--- src/rtl/tff_chain_sched.sv ---
// Round-robin scheduler sharing one toggle-flip-flop chain among NREQ requesters:
// grant, clear the chain, hold toggle-enable for the latched burst length, then pulse done.
module tff_chain_sched #(
  parameter int NREQ = 4,
  parameter int CW   = 8
) (
  input  logic               i_clk,
  input  logic               i_rst,
  input  logic [NREQ-1:0]    i_req,
  input  logic [NREQ*CW-1:0] i_len,
  output logic [NREQ-1:0]    o_gnt,
  output logic               o_busy,
  output logic               o_t_clr,
  output logic               o_t_en,
  output logic [NREQ-1:0]    o_done
);

  localparam int PW = (NREQ > 1) ? $clog2(NREQ) : 1;

  typedef enum logic [1:0] {
    S_IDLE,
    S_CLEAR,
    S_RUN,
    S_DONE
  } state_t;

  state_t          r_state;
  logic [PW-1:0]   r_ptr;
  logic [PW-1:0]   r_win;
  logic [CW-1:0]   r_rem;

  logic [CW-1:0]   w_len_arr [NREQ];
  logic            w_found;
  logic [PW-1:0]   w_idx;
  logic [NREQ-1:0] w_idx_oh;

  always_comb begin
    for (int i = 0; i < NREQ; i++) begin
      w_len_arr[i] = i_len[i*CW +: CW];
    end
  end

  // Search starts at the priority pointer and wraps; the first asserted request wins.
  always_comb begin
    int j;
    j       = 0;
    w_found = 1'b0;
    w_idx   = '0;
    for (int i = 0; i < NREQ; i++) begin
      j = int'(r_ptr) + i;
      if (j >= NREQ) j = j - NREQ;
      if (!w_found && i_req[j]) begin
        w_found = 1'b1;
        w_idx   = PW'(j);
      end
    end
  end

  always_comb begin
    w_idx_oh        = '0;
    w_idx_oh[w_idx] = 1'b1;
  end

  // The grant vector is held from CLEAR through DONE, so done simply copies it.
  always_ff @(posedge i_clk) begin
    if (i_rst) begin
      r_state <= S_IDLE;
      r_ptr   <= '0;
      r_win   <= '0;
      r_rem   <= '0;
      o_gnt   <= '0;
      o_busy  <= 1'b0;
      o_t_clr <= 1'b0;
      o_t_en  <= 1'b0;
      o_done  <= '0;
    end else begin
      case (r_state)
        S_IDLE: begin
          if (w_found) begin
            r_state <= S_CLEAR;
            r_win   <= w_idx;
            r_rem   <= w_len_arr[w_idx];
            o_gnt   <= w_idx_oh;
            o_busy  <= 1'b1;
            o_t_clr <= 1'b1;
          end
        end
        S_CLEAR: begin
          o_t_clr <= 1'b0;
          if (r_rem != '0) begin
            r_state <= S_RUN;
            o_t_en  <= 1'b1;
          end else begin
            r_state <= S_DONE;
            o_done  <= o_gnt;
          end
        end
        S_RUN: begin
          r_rem <= r_rem - 1'b1;
          if (r_rem == CW'(1)) begin
            r_state <= S_DONE;
            o_t_en  <= 1'b0;
            o_done  <= o_gnt;
          end
        end
        S_DONE: begin
          r_state <= S_IDLE;
          o_gnt   <= '0;
          o_done  <= '0;
          o_busy  <= 1'b0;
          r_ptr   <= (r_win == PW'(NREQ-1)) ? '0 : r_win + 1'b1;
        end
        default: r_state <= S_IDLE;
      endcase
    end
  end

endmodule

--- config.mk ---
export PLATFORM = asap7
export DESIGN_NAME = tff_chain_sched
export DESIGN_NICKNAME = d
export VERILOG_FILES = /design/src/rtl/tff_chain_sched.sv
export SDC_FILE = /design/constraint.sdc
export NUM_CORES = 1
export LEC_CHECK = 0
export BUFFER_PORTS_ARGS = -buffer_cell BUFx2_ASAP7_75t_R
export CORE_AREA = 1 1 8.7 8.9
export CORNER = BC
export CTS_CLUSTER_DIAMETER = 5
export CTS_CLUSTER_SIZE = 28
export DETAILED_ROUTE_END_ITERATION = 6
export DIE_AREA = 0 0 9.7 9.9
export PLACE_DENSITY = 0.69
export SLEW_MARGIN = 20
export SYNTH_ARGS = -nofsm -noshare
export SYNTH_HDL_FRONTEND = slang
export SYNTH_SLANG_ARGS = --single-unit
--- constraint.sdc ---
# times in ps, capacitances in fF
create_clock -name i_clk -period 470 [get_ports i_clk]
set_clock_uncertainty 20 [all_clocks]
set_input_delay 23.5 -clock i_clk [delete_from_list [all_inputs] [get_ports i_clk]]
set_output_delay 23.5 -clock i_clk [all_outputs]
set_load 5 [all_outputs]
* Word-level counts from Yosys, hierarchy flattened
Cells that the tools add are included.
** Operators by class
- Bitwise operators :: 1
- $lt $le $gt $ge :: 11
- Reduce and logical (&&, ||, !) cells :: 21
- Muxes and demuxes :: 47
- Add/subtract/negate cells :: 9
- Equality and inequality tests :: 9
** Operator list (number)
- 32-bit by 4-bit less-than comparator with 1-bit output, second input constant :: 4
- 32-bit 2-to-1 mux :: 4
- 8-bit 2-to-1 mux :: 3
- 1-bit 2-to-1 mux :: 17
- 8-bit binary-select mux with 2-bit select :: 1
- 8-bit case mux with 2 select lines :: 1
- 2-bit 2-to-1 mux :: 7
- 3-bit greater-or-equal comparator, second input constant :: 4
- 4-bit 2-to-1 mux :: 3
- 4-bit case mux with 3 select lines :: 1
- 3-bit by 3-bit subtractor with 4-bit output, second input constant :: 3
- 2-bit AND reduction :: 5
- 1-bit binary-select mux with 2-bit select :: 4
- 8-bit by 1-bit == test with 1-bit output, second input constant :: 1
- 2-bit inequality test, second input constant :: 4
- 2-bit case mux with 4 select lines :: 1
- 4-bit case mux with 2 select lines :: 1
- 2-bit nonzero test :: 4
- 8-bit nonzero test :: 1
- 8-bit by 1-bit subtractor with 8-bit output, second input constant :: 1
- 2-bit by 2-bit adder with 3-bit output, second input constant :: 2
- 2-bit == test, second input constant :: 3
- 1-bit case mux with 2 select lines :: 3
- 3-bit AND reduction :: 2
- 13 further kinds :: 18
** Word-level totals
- Output and inout port bits :: 11
- Word-level logic and storage cells :: 107
- Bits of input ports :: 38
- Register bits after elaboration :: 25

* Depth between registers and ports, before layout
Gate-level depths: netlist (run 1).
- Word-level depth :: 21
- Depth in mapped cells :: 8
- Gate-level depth less buffers :: 6

* Worst setup path after synthesis (run 1)
Ideal clock, no wire load.
- Path kind :: reg2reg
- From :: register r_rem[3]
- To :: register r_rem[7]
- Library setup time :: 15.4 ps
- Arrival :: 177.3 ps
- Slack :: 257.3 ps
- Path buffers :: 0
- Stages on the path, launching flop included :: 7
- Data required time :: 434.6 ps
- Clock period less this slack :: 212.7 ps
- Path through :: DFFHQNx1 > AND5x1 > AND3x1 > XOR2x2 > AO21x1 > OR4x1 > NAND2x1
** On the way
- Word-level cells in the longest chain between the ends :: 2
** RTL lines
- from (decl) :: line 30 : logic [CW-1:0] r_rem;
- from (signal assigned) :: line 82 : r_rem <= w_len_arr[w_idx];
- from (signal assigned) :: line 99 : r_rem <= r_rem - 1'b1;
- 8-bit by 1-bit subtractor with 8-bit output :: line 99
- 8-bit case mux with 2 select lines :: line 77 : case (r_state)
Every way passes these cells.
A chain may end at the register's enable or synchronous reset.

* Final worst setup path (run 1)
- From :: register r_state[1]
- To :: register r_rem[7]
** On the way
- Word-level cells in the longest chain between the ends :: 3
- Elaborated cells between the ends (all ways) :: 6
- Those cells by class :: eq/ne: 2; mux: 1; reduce/logical: 3
** RTL lines
- from (decl) :: line 27 : state_t r_state;
- from (signal assigned) :: line 67 : r_state <= S_IDLE;
- from (signal assigned) :: line 80 : r_state <= S_CLEAR;
- from (signal assigned) :: line 91 : r_state <= S_RUN;
- 2-bit == test / 2-bit logical NOT (equally long branches) :: line 77
- 2-bit nonzero test (no source line) / 2-bit inequality test (equally long branches)
- 2-bit AND reduction (no source line)
Parallel ways exist; a longest one is shown, timed or not.

==> results by group, run 1 <==
Outcome
  • Status: finished, final reports clean

Power
  • Worst IR drop on VDD: 1.918 mV
  • Psw: 0.1208 mW
  • Sequential share of power: 38.2%
  • Total power: 0.3200 mW
  • Leakage: 18.56 nW
  • Sw Ratio: 37.76%
  • Clock power share: 12.5%
  • Power Internal: 0.1991 mW
  • Logic pwr share: 49.3%
  • PD cells: 10,300 nW/um2

Setup path
  • Worst path cell trace: INVx1, AND2x2, AO221x1, AOI211x1, OR4x1, BUFx2, NAND2x1
  • CP Capture Point: r_rem[7]$_SDFFE_PP0P_
  • Crit Path Max Fanout: 15
  • FF-to-FF End: r_rem[7]$_SDFFE_PP0P_
  • Top delay family on crit path: simple AND/OR/NAND/NOR gates
  • CP Class: register to register
  • R2R cell count: 7
  • Reg2reg start: r_state[1]$_SDFFE_PP0P_
  • Max stage delay cell, worst path: DFFHQNx1
  • Setup slack, reg-to-reg: 224 ps
  • Worst Setup End Kind: register
  • Buf/Inv on CP: 2
  • Critical path launch point: r_state[1]$_SDFFE_PP0P_
  • CP Depth: 7
  • WP data required: 482 ps
  • Slowest stage delay, CP: 60 ps
  • CP Launch Type: register
  • Arr. time, crit path: 258 ps

Synthesis
  • Seq/Total Area, Yosys: 28.23%
  • Mapped Area: 25.82 um2
  • Syn Inst Count: 218
  • Largest area contributor in the netlist: DFFHQNx1
  • Avg Inst Size Synth: 0.1184 um2
  • Number of synthesized register bits: 25
  • Yosys warnings: 1
  • Number of distinct library cells after synthesis: 28
  • Post-Syn Nets: 256
  • Ranking of synthesized cells by area: DFFHQNx1 28%, AO21x1 7.1%, OA21x2 6.3%, OA211x2 5.9%, INVx1 4.7%
  • Top cell type's share of synthesized area: 28.23%

Clocking
  • Reg clk slew, reported paths: 37 ps
  • CTS Root Cell: BUFx2
  • Number of setup buffers added after CTS: 0
  • PostCTS Resize Cnt: 0
  • Clk sinks: 25
  • Clock buffer count from CTS: 3
  • Clock buffer depth: 2
  • CTS tree: built
  • Clock Latency Late Sink: 39 ps
  • CTS H-Tree Depth: 1
  • Hold Buf Count CTS: 11

STA
  • Final worst-path cycle share: 52.33%
  • Tightest Pin Transition: 89.43 ps
  • Setup TNS: 0 ps
  • F_max: 4066 MHz
  • Unrepaired setup endpoints after global routing: false
  • Slew Viols, Final: 0
  • Final Hold Viols: 0
  • Slew margin rel.: 72.05%
  • # setup viols final: 0
  • Min Tclk post-route: 246.0 ps

GRT
  • Vias in the first global route: 1,974
  • Largest net degree at the start of global routing: 17
  • Total track usage: 7.300%
  • Grt total ovfl: 0
  • First-pass GRT wire length: 917 um

Floorplanning
  • Io pins: 49
  • Row cnt: 28
  • Die Wd: 9.700 um
  • Vert. Die Dim: 9.900 um
  • Core Box Area: 57.97 um2
  • Die footprint: 96.03 um2
  • Initial core utilization: 44.54%

Drt
  • Initial DRC count: 59
  • 1st-pass router iterations: 4
  • Wirelength per Cell: 1.733 um
  • DR vias: 2,098
  • Vias/cell: 6.436
  • Final ANT Viol Nets: 0
  • Remaining routing DRC violations: 0
  • Post-Route WL: 565 um

Placed design
  • Placed insts: 311
  • Placed cell areas: 29.93 um2
  • # port buffers: 48
  • Dpl hpwl: 435.7 um
  • Global placement routability congestion: 0.5351

Finish
  • Post-route cell area: 31.07 um2
  • Nets: 309
  • Layout cell share with drive strength beyond 1: 45.19%
  • Area grow syn2layout: 20.33%
  • Diodes inserted: 0
  • Non-filler cells, final: 326
  • Most common cell after layout, fill and taps aside: BUFx2
  • Fillers: 335
  • Most frequent cells in the layout: 62 x BUFx2, 28 x INVx1, 25 x DFFHQNx1

Run
  • Maxcap violations: 0

Min path
  • Type of the most critical hold path: input pin to register
[sequential cells by signal, summed over array words and instances, names as in the netlist]
name     count
r_rem        8
o_t_clr      1
r_state      2
r_win        2
o_busy       1
o_t_en       1
o_done       4
o_gnt        4
r_ptr        2
[tightest hold or removal path: cells and delay by family]
family                 cells  cell delay [ps]
buffers and inverters      2               22
AOI/OAI and AO/OA          2               29
[final cells by class]
type / count / area (um2) / area share (%)
inverter: 28 / 1.225 / 3.942
sequential: 25 / 7.290 / 23.46
clock buffer: 3 / 0.2187 / 0.7039
clock inverter: 1 / 0.1166 / 0.3754
tap: 56 / 1.633 / 5.256
multi-input combinational: 154 / 16.29 / 52.42
timing repair buffer: 59 / 4.301 / 13.84
[worst min path at each step]
stage	startpoint	end	slack, ps	cells past startpoint
floorplan	i_len[23]	r_rem[7]$_SDFFE_PP0P_	18	3
global placement	i_rst	o_gnt[3]$_SDFFE_PP0P_	24	2
detailed placement	i_rst	o_gnt[2]$_SDFFE_PP0P_	25	2
CTS	i_len[8]	r_rem[0]$_SDFFE_PP0P_	1	4
global route	i_len[8]	r_rem[0]$_SDFFE_PP0P_	1	4
finish	i_len[8]	r_rem[0]$_SDFFE_PP0P_	2	4
[power by group through the flow]
stage	Combinational [mW]	Clock, mW	Sequential, mW
floorplan	0.139	0	0.120
global route	0.165	0.0427	0.124
detailed placement	0.154	0	0.126
finish	0.158	0.0399	0.122
global placement	0.154	0	0.125
CTS	0.158	0.0405	0.122
[metal layers]
metal | wire, um | vias to the layer above | track usage [%]
M1 | - | 882 | -
M2 | 223 | 1083 | 16.31
M3 | 257 | 104 | 13.76
M4 | 51 | 29 | 2.356
M5 | 32 | 0 | 3.254
M6 | 0 | 0 | 0
M7 | 0 | - | 0
[logic make-up after synthesis]
family,count (synthesis),share of synthesized area [%]
buf+inv,39,8.696
flops,25,28.23
xor+xnor,6,3.727
simple gates,72,25.47
compound gates,76,33.88
[synthesized netlist by cell type (all sizes together)]
cell type  instances
NOR2              11
AO21              21
XOR2               1
AOI211             2
OR4                7
AO22               1
BUF               11
INV               28
DFFHQN            25
OR3                9
AND2              14
NAND2             13
AO31               2
AOI221             1
AO221              5
OR2                6
OA21              16
AOI21              4
XNOR2              5
AND3               5
OAI21              3
OA211             13
AND5               1
AND4               6
AO32               7
AO211              1
[metrics by stage]
stage                     hold slack [ps]  setup slack, ps  utilization [%]
after floorplan                     18.36            257.3                -
after global placement              24.45            238.1            51.63
after detailed placement            24.57            235.2            51.63
after CTS                           1.266            224.9            53.60
after global routing               0.9786            215.0            53.60
final                               2.198            224.0            53.60
(Power assumes the default switching activity.)
==> run 2, diff against run 1 <==
clock period = 239 ps   (was 470 ps; I/O delays follow)
==> run 2 against run 1 <==
Total power up 110%. Global-route usage grew 0.51 points. Clock power is 99% higher. Die area unchanged. Cell count grew 10%. Count of clock-buffer cells in the layout stayed put. Wire length rose by 6.9%. Critical path type unchanged. First-iteration DRC count shrank 8.5%. Design area increased by 8.4%. Critical path depth is 1 higher. Sequential power grew 89%.
==> results by group, run 2 (synthesis results as in run 1) <==
Outcome
  • Status: finished, final reports clean

STA
  • # setup viols final: 0
  • Slew margin rel.: 77.59%
  • Slew Viols, Final: 0
  • Unrepaired setup endpoints after global routing: false
  • Final Hold Viols: 0
  • Min Tclk post-route: 229.8 ps
  • Tightest Pin Transition: 71.71 ps
  • Setup TNS: 0 ps
  • F_max: 4352 MHz
  • Final worst-path cycle share: 96.14%

Drt
  • Final ANT Viol Nets: 0
  • DR vias: 2,397
  • 1st-pass router iterations: 4
  • Wirelength per Cell: 1.682 um
  • Remaining routing DRC violations: 0
  • Initial DRC count: 54
  • Vias/cell: 6.677
  • Post-Route WL: 604 um

Setup path
  • Worst Setup End Kind: register
  • Critical path launch point: r_ptr[1]$_SDFFE_PP0P_
  • Arr. time, crit path: 242 ps
  • Setup slack, reg-to-reg: 9 ps
  • Crit Path Max Fanout: 12
  • R2R cell count: 8
  • Reg2reg start: r_ptr[1]$_SDFFE_PP0P_
  • WP data required: 251 ps
  • Max stage delay cell, worst path: DFFHQNx1
  • Slowest stage delay, CP: 47 ps
  • CP Class: register to register
  • FF-to-FF End: r_rem[0]$_SDFFE_PP0P_
  • CP Capture Point: r_rem[0]$_SDFFE_PP0P_
  • Worst path cell trace: BUFx3, INVx1, AOI211x1, OAI21x1, AND2x2, AO32x1, OA21x2, BUFx2
  • CP Launch Type: register

Finish
  • Area of the multi-input gates: 16.29 um2
  • Most common cell after layout, fill and taps aside: BUFx2
  • Fillers: 314
  • Max FFs per register: 8
  • Top Registers: r_rem: 8 flops, o_done: 4 flops, o_gnt: 4 flops
  • Layout Utilization: 58.07%
  • Diodes inserted: 0
  • Layout cell share with drive strength beyond 1: 51.16%
  • Nets: 342
  • Most flop-heavy register: r_rem
  • Most frequent cells in the layout: 86 x BUFx2, 28 x INVx1, 25 x DFFHQNx1
  • Area grow syn2layout: 30.38%
  • FF/Latch Area: 7.290 um2

Power
  • Power Internal: 0.4129 mW
  • Logic pwr share: 53.0%
  • Sequential share of power: 34.9%
  • Worst IR drop on VDD: 4.191 mV
  • Psw: 0.2462 mW
  • Sw Ratio: 37.35%
  • PD cells: 19,580 nW/um2
  • Leakage: 20.68 nW
  • Clock power share: 12.1%

Clocking
  • CTS H-Tree Depth: 1
  • Clock buffer depth: 2
  • Clk sinks: 25
  • Clock Latency Late Sink: 41 ps
  • Reg clk slew, reported paths: 36 ps
  • CTS tree: built
  • CTS Root Cell: BUFx2
  • Clock buffer count from CTS: 3

Floorplanning
  • Core Box Area: 57.97 um2
  • Die Wd: 9.700 um
  • Io pins: 49
  • Die footprint: 96.03 um2
  • Initial core utilization: 44.54%
  • Row cnt: 28
  • Vert. Die Dim: 9.900 um

Min path
  • Type of the most critical hold path: input pin to register

GRT
  • Vias in the first global route: 2,267
  • Total track usage: 7.808%
  • Largest net degree at the start of global routing: 17
  • First-pass GRT wire length: 996 um
  • Grt total ovfl: 0

Placed design
  • Dpl hpwl: 457.8 um
  • # port buffers: 48
  • Global placement routability congestion: 0.5231

Run
  • Maxcap violations: 0
==> run 2: changes by cell type in the layout (fill, tap and decap cells not counted) <==
cell / change
BUFx2: +24
BUFx3: +8
BUFx6f: +1
==> run 2: layer usage <==
| layer | vias up | wire, um | global-route usage (%) |
|---|---|---|---|
| M3 | 137 | 295 | 15.94 |
| M6 | 0 | 0 | 0 |
| M7 | - | 0 | 0 |
| M5 | 0 | 32 | 3.166 |
| M1 | 948 | - | - |
| M4 | 34 | 50 | 2.480 |
| M2 | 1278 | 224 | 16.35 |
==> run 2: timing repair <==
action,CTS,global route
endpoints found under the setup margin,0,4
hold buffers,35,0
setup buffers,0,2
gates resized for setup,0,0
hold endpoints to repair,13,0
==> run 2: per-stage QoR <==
| step | hold WS, ps | setup WS (ps) | power (mW) | instances | instance area [um2] |
|---|---|---|---|---|---|
| 2_1_floorplan | 6.814 | 26.27 | 0.5097 | 218 | 25.82 |
| 3_3_place_gp | 12.58 | 16.75 | 0.5611 | 318 | 30.55 |
| 5_1_grt | 0.7030 | 0.04141 | 0.6796 | 359 | 33.67 |
| 4_1_cts | 0.4172 | 2.491 | 0.6553 | 357 | 33.43 |
| 6_report | 0.9167 | 9.214 | 0.6591 | 359 | 33.67 |
| 3_5_place_dp | 12.67 | 10.95 | 0.5615 | 318 | 30.55 |
==> run 2: final cells by class <==
| cell class | instances | share of cell area, % |
|---|---|---|
| Multi-Input combinational cell | 154 | 48.38 |
| Sequential cell | 25 | 21.65 |
| Timing Repair Buffer | 92 | 20.49 |
| Clock inverter | 1 | 0.3465 |
| Clock buffer | 3 | 0.6496 |
| Tap cell | 56 | 4.851 |
| Inverter | 28 | 3.638 |
==> run 2: worst min-delay path by stage <==
stage,start,end,slack [ps],cells after the start
global route,i_len[12],r_rem[4]$_SDFFE_PP0P_,0.7,4
global placement,i_rst,o_gnt[2]$_SDFFE_PP0P_,13,2
floorplan,i_len[23],r_rem[7]$_SDFFE_PP0P_,7,3
CTS,i_len[12],r_rem[4]$_SDFFE_PP0P_,0.4,4
finish,i_len[12],r_rem[4]$_SDFFE_PP0P_,0.9,4
detailed placement,i_rst,o_gnt[3]$_SDFFE_PP0P_,13,2
==> run 2: worst max-delay path: cells and delay by family (launching register included) <==
family | cells | cell delay [ps]
AO/OA/AOI/OAI | 4 | 89
AND/OR/NAND/NOR | 1 | 23
flip-flops | 1 | 47
buffers and inverters | 3 | 43
==> run 2: power groups by stage <==
stage	Combinational (mW)	Sequential, mW	Clock, mW
final	0.350	0.230	0.0795
after global routing	0.363	0.232	0.0840
after CTS	0.345	0.230	0.0803
after detailed placement	0.325	0.236	0
after global placement	0.325	0.236	0
after floorplan	0.274	0.235	0
